### src/rtl/btn_debounce_ch.sv
// Single pushbutton channel: 2-flop synchroniser, symmetric counter debounce,
// registered press/release pulses, toggle latch and one-shot long-press pulse.
module btn_debounce_ch #(
  parameter int unsigned DEBOUNCE_CYCLES = 10,
  parameter int unsigned LONG_CYCLES     = 1000
) (
  input  logic clk,
  input  logic rst,
  input  logic b,
  output logic level,
  output logic press_p,
  output logic release_p,
  output logic toggle,
  output logic long_p
);

  localparam int unsigned CntW  = $clog2(DEBOUNCE_CYCLES + 1);
  localparam int unsigned HoldW = $clog2(LONG_CYCLES + 1);

  localparam logic [CntW-1:0]  CntLast   = CntW'(DEBOUNCE_CYCLES - 1);
  localparam logic [HoldW-1:0] HoldMax   = HoldW'(LONG_CYCLES);
  localparam logic [HoldW-1:0] HoldFire  = HoldW'(LONG_CYCLES - 1);

  logic             s1_q, s2_q;
  logic             level_q, level_d;
  logic [CntW-1:0]  cnt_q, cnt_d;
  logic             press_q, press_d;
  logic             release_q, release_d;
  logic             toggle_q, toggle_d;
  logic [HoldW-1:0] hold_q, hold_d;
  logic             long_q, long_d;

  always_comb begin
    level_d   = level_q;
    cnt_d     = cnt_q;
    press_d   = 1'b0;
    release_d = 1'b0;
    toggle_d  = toggle_q;
    hold_d    = hold_q;
    long_d    = 1'b0;

    // Any sample agreeing with the accepted level restarts the count.
    if (s2_q == level_q) begin
      cnt_d = '0;
    end else if (cnt_q == CntLast) begin
      level_d   = s2_q;
      cnt_d     = '0;
      press_d   = s2_q;
      release_d = ~s2_q;
      if (s2_q) begin
        toggle_d = ~toggle_q;
      end
    end else begin
      cnt_d = cnt_q + 1'b1;
    end

    if (!level_q) begin
      hold_d = '0;
    end else if (hold_q != HoldMax) begin
      hold_d = hold_q + 1'b1;
      // Saturation at HoldMax guarantees a single fire per press.
      long_d = (hold_q == HoldFire);
    end
  end

  always_ff @(posedge clk) begin
    if (rst) begin
      s1_q      <= 1'b0;
      s2_q      <= 1'b0;
      level_q   <= 1'b0;
      cnt_q     <= '0;
      press_q   <= 1'b0;
      release_q <= 1'b0;
      toggle_q  <= 1'b0;
      hold_q    <= '0;
      long_q    <= 1'b0;
    end else begin
      s1_q      <= b;
      s2_q      <= s1_q;
      level_q   <= level_d;
      cnt_q     <= cnt_d;
      press_q   <= press_d;
      release_q <= release_d;
      toggle_q  <= toggle_d;
      hold_q    <= hold_d;
      long_q    <= long_d;
    end
  end

  assign level     = level_q;
  assign press_p   = press_q;
  assign release_p = release_q;
  assign toggle    = toggle_q;
  assign long_p    = long_q;

endmodule

### src/rtl/btn_debounce_multi.sv
// N-channel pushbutton conditioner: optional polarity inversion followed by
// one independent btn_debounce_ch per button.
module btn_debounce_multi #(
  parameter int unsigned N_CH            = 5,
  parameter int unsigned DEBOUNCE_CYCLES = 10,
  parameter int unsigned LONG_CYCLES     = 1000,
  parameter int unsigned ACTIVE_LOW      = 0
) (
  input  logic            clk,
  input  logic            rst,
  input  logic [N_CH-1:0] btn,
  output logic [N_CH-1:0] level,
  output logic [N_CH-1:0] press_p,
  output logic [N_CH-1:0] release_p,
  output logic [N_CH-1:0] toggle,
  output logic [N_CH-1:0] long_p
);

  logic [N_CH-1:0] b;

  // Normalise to active-high before the synchronisers.
  assign b = (ACTIVE_LOW != 0) ? ~btn : btn;

  for (genvar i = 0; i < N_CH; i++) begin : g_ch
    btn_debounce_ch #(
      .DEBOUNCE_CYCLES(DEBOUNCE_CYCLES),
      .LONG_CYCLES    (LONG_CYCLES)
    ) u_ch (
      .clk      (clk),
      .rst      (rst),
      .b        (b[i]),
      .level    (level[i]),
      .press_p  (press_p[i]),
      .release_p(release_p[i]),
      .toggle   (toggle[i]),
      .long_p   (long_p[i])
    );
  end

endmodule

### config.mk
export PLATFORM = asap7
export DESIGN_NAME = btn_debounce_multi
export DESIGN_NICKNAME = d
export VERILOG_FILES = /design/src/rtl/btn_debounce_ch.sv /design/src/rtl/btn_debounce_multi.sv
export SDC_FILE = /design/constraint.sdc
export NUM_CORES = 1
export LEC_CHECK = 0
export BUFFER_PORTS_ARGS = -buffer_cell BUFx4_ASAP7_75t_R
export CAP_MARGIN = 20
export CELL_PAD_IN_SITES_DETAIL_PLACEMENT = 1
export CELL_PAD_IN_SITES_GLOBAL_PLACEMENT = 1
export CORE_ASPECT_RATIO = 2
export CORE_UTILIZATION = 40
export CORNER = TC
export DETAILED_ROUTE_END_ITERATION = 12
export GPL_TIMING_DRIVEN = 0
export PLACE_DENSITY_LB_ADDON = 0.1
export SETUP_SLACK_MARGIN = 15.0
export SLEW_MARGIN = 15
export SYNTH_ARGS = -nofsm -noshare
export SYNTH_HDL_FRONTEND = slang
export SYNTH_SLANG_ARGS = --single-unit
### constraint.sdc
# times in ps, capacitances in fF
create_clock -name clk -period 630 [get_ports clk]
set_input_delay 31.5 -clock clk [delete_from_list [all_inputs] [get_ports clk]]
set_output_delay 31.5 -clock clk [all_outputs]
set_load 5 [all_outputs]
# Word-level counts from Yosys, hierarchy flattened
# Index checks and enable logic that the tools add are counted.
# W data, S select, Z words.
[word_totals]
word_cells = 135
reg_bits = 105
[classes]
add_sub_neg = 10
reduce_logical = 30
bitwise = 30
eq_ne = 20
[op_table]
columns = ["op", "count"]
rows = [
  ["$add A10 B1 Y10 const B", 5],
  ["$eq A10 B10 Y1 const B", 5],
  ["$ne A10 B10 Y1 const B", 5],
  ["$reduce_or A3 Y1", 15],
  ["$not A1 Y1", 30],
  ["$add A4 B1 Y4 const B", 5],
  ["$eq A4 B4 Y1 const B", 5],
  ["$reduce_and A3 Y1", 5],
  ["$reduce_and A2 Y1", 5],
  ["$reduce_or A2 Y1", 5],
  ["$eq A1 B1 Y1", 5],
]

# Logic depth before layout (Yosys ltp)
# Gate-level depths: netlist (run 1).
[logic_depth]
ltp_word = 3
ltp_mapped = 5
depth_no_buf = 4

# Hierarchy
# From an unflattened synthesis (run 1), not the netlist that was laid out.
[unflattened]
hier_cells = 480
area_unflattened_um2 = 62.913
[modules_own_cells]
columns = ["module", "cells_per_inst", "area_per_inst_um2", "n_inst", "seq_area_each_um2"]
rows = [
  ["btn_debounce_ch", 96, 12.583, 5, 6.124],
]

# Worst setup path after synthesis (run 1)
# No wires, ideal clock.
[synth_path]
path_type = "reg-to-reg"
startpoint = "register g_ch[1].u_ch.hold_q[3]"
endpoint = "register g_ch[1].u_ch.hold_q[9]"
required_ps = 615.1
t_arrival_ps = 237.4
slack_ps = 377.7
stages_incl_launch_ff = 5
path_cell_list = "DFFHQNx1 > OR5x1 > OR5x1 > XOR2x2 > AND2x4"
[synth_between]
elab_chain_cells = 1
[synth_rtl]
columns = ["element", "line_no", "text"]
rows = [
  ["start: declaration", "btn_debounce_ch.sv:30", "logic [HoldW-1:0] hold_q, hold_d;"],
  ["start signal: assignment", "btn_debounce_ch.sv:85", "hold_q <= hold_d;"],
  ["$add A10 B1 Y10 or $ne A10 B10 Y1 (tied branches)", "btn_debounce_ch.sv:60, btn_debounce_ch.sv:59", ""],
]
# Parallel ways exist; a longest one is shown, timed or not.
# A chain may end at the register's enable or synchronous reset.

# Worst setup path in the final report (run 1)
# Ends and elaborated chain as after synthesis.

==> results.ini, run 1 <==
[outcome]
status = completed

[route]
firstDrtPassIters = 2
drt-total-wl_um = 1020
drc_errors = 0
wire_per_inst_um = 1.52
postRouteAntennaNets = 0
route.detailed.vias_per_inst = 5.66
detailroute.via_count = 3813
dr.first_iter.drc_count = 110

[worst_setup_path]
setup.worst_path.end_class = flip-flop
timing.critical_path.fanout_max = 6
crit_path_max_incr_delay_ps = 72
cpMostUsedCell = OR5x1
crit_arrival_ps = 324
critical_path_required_ps = 687
cp-start-kind = flip-flop
critPathSlowestCell = OR5x1
worstSetupPathType = flip-flop to flip-flop
critical_path.cell_chain = OR5x1, OR5x1, XOR2x2, AND2x4

[logic_synthesis]
yosys.area.top_type = DFFHQNx1
synthCells = 488
synth-main-ff-cell = DFFHQNx1
synth_fp_nets = 495
syn_area_um2 = 63.7
synth_area_leaders = DFFHQNx1, AND3x1, NAND2x1
synthesized_flop_and_latch_total = 105
synth.lib_cells_used.distinct = 22
synth_seq_area_share = 0.480
synth-async-reset-ratio = 0
syn-mean-instance-area_um2 = 0.131
yosys_warnings = 1
share_of_yosys_cell_area_claimed_by_the_top_area_cell_type = 0.480

[power]
p_clk_frac = 0.378
power_leakage_uw = 0.0693
internal-power_uw = 260
ir_drop_mv = 1.43
power_frac_comb = 0.022
p_per_area_nw_per_um2 = 4480
seq_power_share = 0.601
netSwitchingPower_uw = 69.3
p_sw_frac = 0.211

[final_layout]
regArea_um2 = 30.6
filler_cell_count = 1025
layout.cells.most_common = DFFHQNx1
post_route_cells_drive_above_1_share = 0.305
multi_input_gate_area_um2 = 27.5
finish.instance_area_um2 = 73.4
post_layout_net_count = 546
synthToLayoutAreaGrowth_pct = 15.2
mostFrequentLayoutCells = DFFHQNx1, INVx1, AND3x1, BUFx2, NAND2x1
num_antenna_cells = 0

[timing]
fmax_mhz = 3740
timing.final.max_slew_violations = 0
final.setup_skew_ps = 5.77
timing_hold_violations_final = 0
worst_slew_pin_slew_ps = 60.8
timing.slew.headroom = 0.810
tns_ps = 0
min_period_ps = 267
setup_violations = 0
rsz0062_at_grt = false
fin_crit_sh = 0.424
final_critical_path_setup_slack_ps = 363

[die]
floorplan.rows = 65
design.portCount = 32
die_width_um = 10.9
die_height_um = 19.9
die_footprint_um2 = 217
start_util = 0.410
core_area_um2 = 155

[cts]
worst_setup_hold_path_clk_slew_ps = 29
clock_tree_from_tritoncts = built
cts_num_sinks = 105
cts_made_buffers = 9
cts_setup_buffers = 0
clk_latency_ps = 68
cts-root-buf = BUFx4
cts-htree-levels = 3
clk_path_buf_depth = 2

[worst_hold_path]
hold_path_class = input pin to flip-flop

[place]
port_buffers = 31
preCtsSetupSlack_ps = 365
post_dp_cell_area_um2 = 70.7
dp_hpwl_um = 750
gpl.final_weighted_congestion = 0.516

[grt]
grt_pass1_vias = 3931
first_pass_grt_wire_length_um = 1710
grt_start_max_net_pins = 17
grt_overflow = 0
global_route_usage_sum = 0.0601

[job]
max_cap_viol_count = 0

## flip-flops by register name, summed over array words and instances (netlist names)
| signal | cells |
|---|---|
| g_ch.u_ch.long_p | 5 |
| g_ch.u_ch.release_p | 5 |
| g_ch.u_ch.s1_q | 5 |
| g_ch.u_ch.cnt_q | 20 |
| g_ch.u_ch.hold_q | 50 |
| g_ch.u_ch.toggle | 5 |
| g_ch.u_ch.level | 5 |
| g_ch.u_ch.press_p | 5 |
| g_ch.u_ch.s2_q | 5 |
## worst max-delay path, delay by kind of cell, from the launching register on
kind          cells  cell delay (ps)
xor+xnor          1               38
flops             1               70
simple gates      3              148
## cell type report
type | count | area share
plain buffers | 37 | 0.0367
clock buffers | 14 | 0.0260
clock inverters | 2 | 0.00238
inverters | 68 | 0.0405
multi-input cells | 278 | 0.374
flip-flops and latches | 105 | 0.417
well taps | 130 | 0.0516
repair buffers | 40 | 0.0520
## cell usage after synthesis, drive strengths merged, types with 12 or more instances
cell type	instances
OR3	31
AND2	28
XOR2	17
OR2	12
NOR2	13
AND3	57
DFFHQN	105
INV	68
BUF	37
OAI21	15
OR4	12
NAND2	45
## metal layers
metal  vias to the layer above  global-route usage  wire length [um]
M1                        1680                   -                 -
M2                        2033               0.111               385
M3                          74               0.139               571
M4                          26              0.0176                35
M5                           0              0.0215                30
M6                           0                   0                 0
M7                           -                   0                 0
## what timing repair did
| action | in CTS | in global routing |
|---|---|---|
| hold buffers | 5 | 4 |
| setup endpoints to repair | 0 | 0 |
| endpoints found under the hold margin | 5 | 4 |
| gates resized for setup | 0 | 0 |
## power by group through the flow
stage                     Combinational (uW)  Clock (uW)  Sequential (uW)
after global routing                    7.57         132              198
after global placement                  6.24           0              206
final                                   7.16         124              198
after floorplan                         4.48           0              206
after CTS                               6.84         127              198
after detailed placement                6.30           0              206
## final timing paths
kind,startpoint,endpoint,slack [ps],depth (start not counted)
setup reg to reg,g_ch[1].u_ch.hold_q[3],g_ch[1].u_ch.hold_q[9],363,4
hold / removal,btn[1],g_ch[1].u_ch.s1_q,6,3
hold reg to reg,g_ch[0].u_ch.s1_q,g_ch[0].u_ch.s2_q,49,1
setup / recovery,g_ch[1].u_ch.hold_q[3],g_ch[1].u_ch.hold_q[9],363,4
## cells by family after synthesis
| kind of cell | count (synthesis) | synth area share |
|---|---|---|
| buffers and inverters | 105 | 0.0890 |
| AND/OR/NAND/NOR | 220 | 0.316 |
| XOR/XNOR | 18 | 0.0453 |
| AO/OA/AOI/OAI | 40 | 0.0691 |
| flip-flops | 105 | 0.480 |
## per-stage QoR
stage,total power (uW),hold WS (ps),util,instances
6_report,329,5.57,0.473,674
5_1_grt,338,0.975,0.473,674
4_1_cts,332,0.154,0.471,670
3_5_place_dp,213,49.3,0.455,649
3_3_place_gp,213,49.2,0.455,649
2_1_floorplan,211,37.5,-,488
Power figures use the tool's default switching activity.
==> inputs of run 2 (changes only) <==
--- a/config.mk
+++ b/config.mk
@@ -5,6 +5,7 @@
 export SDC_FILE = /design/constraint.sdc
 export NUM_CORES = 1
 export LEC_CHECK = 0
+export ABC_AREA = 1
 export BUFFER_PORTS_ARGS = -buffer_cell BUFx4_ASAP7_75t_R
 export CAP_MARGIN = 20
 export CELL_PAD_IN_SITES_DETAIL_PLACEMENT = 1
==> constraint.sdc (replaced) <==
# times in ps, capacitances in fF
create_clock -name clk -period 280 [get_ports clk]
set_input_delay 14 -clock clk [delete_from_list [all_inputs] [get_ports clk]]
set_output_delay 14 -clock clk [all_outputs]
set_load 5 [all_outputs]
==> run 2 against run 1 <==
  * Worst setup slack worse by 320 ps
  * Area after synthesis increased by 14%
  * Core utilization fell by 0.38 points
  * Global-route usage down 0.56 points
  * Combinational power rose to 2.9 times the previous value
  * Total power grew to 2.5 times the previous value
  * Critical endpoint is now level[1]
==> results.ini, run 2 <==
[cts]
clk_path_buf_depth = 2
cts_num_sinks = 105
cts-htree-levels = 3
clock_tree_from_tritoncts = built
cts_made_buffers = 9
post_cts.resized_instances = 0
cts-root-buf = BUFx4
clk_latency_ps = 69
worst_setup_hold_path_clk_slew_ps = 33

[grt]
grt_start_max_net_pins = 18
grt_overflow = 0
grt_pass1_vias = 4089
global_route_usage_sum = 0.0545
first_pass_grt_wire_length_um = 1750

[logic_synthesis]
netlist_top_cells_count = DFFHQNx1, NOR2x1, INVx1
synth-async-reset-ratio = 0
synthesized_flop_and_latch_total = 105
syn_area_um2 = 72.4
synth_fp_nets = 564
synthCells = 557
synth_area_leaders = DFFHQNx1, NOR2x1, INVx1
share_of_yosys_cell_area_claimed_by_the_top_area_cell_type = 0.423
synth.lib_cells_used.distinct = 30
synth-main-ff-cell = DFFHQNx1
syn-mean-instance-area_um2 = 0.130
yosys_warnings = 1
synth_seq_area_share = 0.423
yosys.area.top_type = DFFHQNx1
yosys.cell_count.top_type = DFFHQNx1

[worst_setup_path]
cp-start-kind = flip-flop
critical_path_required_ps = 266
setup.worst_path.end_class = output pin
crit_arrival_ps = 221
timing.critical_path.fanout_max = 3
worstSetupPathType = flip-flop to output pin

[place]
numPlacedInstances = 727
port_buffers = 30
post_dp_cell_area_um2 = 79.5
dp_hpwl_um = 731
gpl.final_weighted_congestion = 0.515

[timing]
timing.final.max_slew_violations = 0
worst_slew_pin_slew_ps = 60.9
final.setup_skew_ps = 5.69
setup_violations = 0
timing.slew.headroom = 0.810
tns_ps = 0
timing.hold.ws_ps = 3.72
rsz0062_at_grt = false
timing_hold_violations_final = 0
fin_crit_sh = 0.840
min_period_ps = 235
fmax_mhz = 4250

[power]
netSwitchingPower_uw = 166
power_leakage_uw = 0.0757
p_per_area_nw_per_um2 = 9930
internal-power_uw = 665
p_sw_frac = 0.200
p_clk_frac = 0.440
seq_power_share = 0.535
ir_drop_mv = 3.97
design_power_total_uw = 831
power_frac_comb = 0.025

[die]
die_footprint_um2 = 242
die_width_um = 11.5
floorplan.rows = 70
die_height_um = 21.0
core_area_um2 = 179
design.portCount = 32
start_util = 0.405

[final_layout]
largest-register = g_ch.u_ch.hold_q
post_layout_nonfiller_instances = 760
regArea_um2 = 30.6
mostFrequentLayoutCells = DFFHQNx1, NOR2x1, INVx1, BUFx2, BUFx4
reg.largest.list = g_ch.u_ch.hold_q: 50 flops, g_ch.u_ch.cnt_q: 20 flops
synthToLayoutAreaGrowth_pct = 15.7
filler_cell_count = 1197
layout.cells.most_common = DFFHQNx1
finish.instance_area_um2 = 83.7
multi_input_gate_area_um2 = 35.1
post_route_cells_drive_above_1_share = 0.313
num_antenna_cells = 0
post_layout_net_count = 622
largest_reg_flops = 50

[route]
dr.first_iter.drc_count = 102
firstDrtPassIters = 4
detailroute.via_count = 3989
wire_per_inst_um = 1.29
m3WireLength_um = 474
drt-total-wl_um = 984
drc_errors = 0
wl_m2_um = 447
route.detailed.vias_per_inst = 5.25
routed-wl-m4_um = 36
postRouteAntennaNets = 0

[worst_hold_path]
hold_path_class = input pin to flip-flop

[job]
max_cap_viol_count = 0

[outcome]
status = completed

run 2: power by group through the flow:
stage,clock [uW],combinational [uW],sequential [uW]
floorplan,0,13.4,464
global placement,0,16.6,465
detailed placement,0,16.7,465
CTS,375,20.8,445
global route,386,21.7,445
finish,366,20.5,445
run 2: stage by stage:
stage                     utilization  worst slack [ps]
after floorplan                     -              82.1
after global placement          0.445              72.3
after detailed placement        0.445              73.0
after CTS                       0.469              41.4
after global routing            0.469              34.4
final                           0.469              44.7
run 2: logic make-up (layout without fill, tap and decap cells):
family	Yosys count	count (layout)	share of synthesized area
AND/OR/NAND/NOR	244	244	0.339
buffers and inverters	121	184	0.0927
flip-flops	105	105	0.423
AO/OA/AOI/OAI	65	65	0.0959
XOR/XNOR	22	22	0.0490
run 2: final cells by class:
cell class,count,share of cell area
timing repair buffer,47,0.0514
inverter,92,0.0515
sequential,105,0.366
clock buffer,15,0.0340
buffer,29,0.0286
tap,140,0.0488
clock inverter,1,0.00139
multi-input combinational,331,0.419
run 2: metal layers:
metal	share of wire	track usage	vias to the layer above
M7	0	0	-
M6	0	0	0
M5	0.024	0.0223	0
M4	0.037	0.0139	18
M3	0.48	0.107	67
M2	0.45	0.123	2106
M1	-	-	1798
run 2: critical path: stages (launching register included):
cell and delay, ps:
DFFHQNx1 72, INVx1 25, BUFx2 26, BUFx4 30
run 2: worst paths after layout:
kind / start / to / slack [ps] / cells after the start
min: btn[3] / g_ch[3].u_ch.s1_q / 4 / 4
max: g_ch[1].u_ch.level / level[1] / 45 / 3
min reg2reg: g_ch[3].u_ch.s1_q / g_ch[3].u_ch.s2_q / 47 / 1
max reg2reg: g_ch[4].u_ch.hold_q[3] / g_ch[4].u_ch.hold_q[6] / 75 / 4
run 2: timing repair:
item | CTS | global route
setup endpoints to repair | 0 | 0
endpoints found under the hold margin | 59 | 0
hold buffers | 17 | 0
setup buffers | 0 | 0
==> inputs of run 3 (changes only) <==
==> constraint.sdc (replaced) <==
# times in ps, capacitances in fF
create_clock -name clk -period 190 [get_ports clk]
set_input_delay 9.5 -clock clk [delete_from_list [all_inputs] [get_ports clk]]
set_output_delay 9.5 -clock clk [all_outputs]
set_load 5 [all_outputs]
==> run 3 against run 2 <==
  * The run now ends with negative setup slack unresolved
  * Clock power grew 3%
  * Clock-buffer cell count shrank 3
  * Highest routed layer unchanged
  * Combinational power grew 66%
  * Total power grew 28%
  * Clock skew shrank 0.80 ps
  * Via count grew 11%
  * Sequential share of layout area shrank 4.4 points
  * Flip-flop and latch count is the same
  * Register-to-register slack lost 78 ps
  * First-iteration DRC count shrank 57%
  * Core utilization grew 6.6 points
==> results.ini, run 3 (same netlist as run 2, synthesis figures left out) <==
[outcome]
status = complete, but fails checks
failing_checks = negative setup slack

[final_layout]
largest-register = g_ch.u_ch.hold_q
final_core_util = 0.534
post_route_cells_drive_above_1_share = 0.462
layout.cells.most_common = DFFHQNx1
filler_cell_count = 1219
mostFrequentLayoutCells = DFFHQNx1, BUFx3, NOR2x1, INVx1, BUFx6f
post_layout_nonfiller_instances = 844
reg.largest.list = g_ch.u_ch.hold_q: 50 flops, g_ch.u_ch.cnt_q: 20 flops
synthToLayoutAreaGrowth_pct = 31.8
num_antenna_cells = 0
largest_reg_flops = 50
post_layout_net_count = 707

[worst_hold_path]
worst_hold_startpoint = rst
hold_path_class = input pin to flip-flop

[place]
gpl.final_weighted_congestion = 0.507
dp_hpwl_um = 725
port_buffers = 30
numPlacedInstances = 727

[timing]
setup_violations = 7
min_period_ps = 194
fin_crit_sh = 1.02
final.setup_skew_ps = 4.89
timing.final.max_slew_violations = 0
fmax_mhz = 5160
timing.slew.headroom = 0.835
worst_slew_pin_slew_ps = 52.7
timing_hold_violations_final = 0
rsz0062_at_grt = true
final_critical_path_setup_slack_ps = -3.79

[worst_setup_path]
cp-start-kind = flip-flop
timing.critical_path.fanout_max = 4
critical_path.cell_chain = BUFx3, XNOR2x2, OR3x2, NOR2x1
setup.worst_path.end_class = flip-flop
critical_path_required_ps = 244
crit_arrival_ps = 248
critPathSlowestCell = DFFHQNx1
crit_start = g_ch[1].u_ch.level
worstSetupPathType = flip-flop to flip-flop
crit_path_max_incr_delay_ps = 63
regToRegStartpoint = g_ch[1].u_ch.level

[power]
p_per_area_nw_per_um2 = 11200
ir_drop_mv = 4.00
power_leakage_uw = 0.105

[grt]
first_pass_grt_wire_length_um = 1910
most_used_layer_global_route = M3
groute.layer.m2.usage = 0.124
gr-usage-m3 = 0.127
grt_pass1_vias = 4582
grt_overflow = 0
global_route_usage_sum = 0.0595
grt_start_max_net_pins = 17
gr-usage-m4 = 0.0151

[cts]
clock_tree_from_tritoncts = built
clk_path_buf_depth = 2
worst_setup_hold_path_clk_slew_ps = 30
cts_made_buffers = 9
cts-htree-levels = 3
cts_num_sinks = 105
clk_latency_ps = 67
cts-root-buf = BUFx4

[route]
route.detailed.vias_per_inst = 5.26
firstDrtPassIters = 4
wire_per_inst_um = 1.33
postRouteAntennaNets = 0
detailroute.via_count = 4438
drt-total-wl_um = 1120
drc_errors = 0
dr.first_iter.drc_count = 44

[die]
start_util = 0.405
die_width_um = 11.5
die_footprint_um2 = 242
core_area_um2 = 179
design.portCount = 32
floorplan.rows = 70
die_height_um = 21.0

[job]
max_cap_viol_count = 0

[run 3: stage by stage]
stage,area [um^2],power [uW],worst slack (ps),hold WS [ps],setup TNS [ps]
after detailed placement,80.0,709,-14.5,41.3,-216
after global routing,95.4,1100,-9.39,6.86,-149
after floorplan,72.8,704,-5.13,16.5,-13.2
after global placement,80.0,709,-14.4,41.2,-202
after CTS,91.2,1080,-4.11,9.27,-34.7
final,95.4,1070,-3.79,7.37,-13.0
[run 3: timing repair]
item                       4_1_cts  5_1_grt
hold endpoints to repair        74        0
setup endpoints to repair       93       90
setup buffers                   77       29
resized for setup               88       35
hold buffers                    18        0
pin swaps                       40       56
cloned                           0        0
[run 3: worst max-delay path, delay by kind of cell (launching register included)]
| kind | cells | cell delay (ps) |
|---|---|---|
| buffers and inverters | 1 | 26 |
| XOR/XNOR | 1 | 35 |
| AND/OR/NAND/NOR | 2 | 55 |
| flip-flops | 1 | 63 |
[run 3: final timing paths]
kind | end | cells past startpoint | slack, ps
setup / recovery | g_ch[1].u_ch.cnt_q[1] | 4 | -4
hold / removal | g_ch[0].u_ch.hold_q[2] | 5 | 7
setup reg to reg | g_ch[1].u_ch.cnt_q[1] | 4 | -4
hold reg to reg | g_ch[3].u_ch.s2_q | 1 | 45
[run 3: per-layer routing]
layer	vias to the layer above	routed length [um]
M7	-	0
M6	0	0
M5	0	24
M4	21	30
M3	50	586
M2	2405	477
M1	1962	-
[run 3: area by class of cell]
| class | instances | area, um^2 | share of cell area |
|---|---|---|---|
| multi-input cells | 331 | 37.4 | 0.392 |
| flip-flops and latches | 105 | 30.7 | 0.321 |
| repair buffers | 152 | 15.7 | 0.165 |
| inverters | 92 | 4.71 | 0.0494 |
| well taps | 140 | 4.08 | 0.0428 |
| clock buffers | 12 | 1.55 | 0.0162 |
| plain buffers | 9 | 1.01 | 0.0105 |
| clock inverters | 3 | 0.262 | 0.00275 |
[run 3: where the power goes]
part,switching (uW),total (uW),internal [uW]
logic,15.1,34.0,18.8
registers,3.96,656,652
clock network,217,378,161
total,236,1070,832
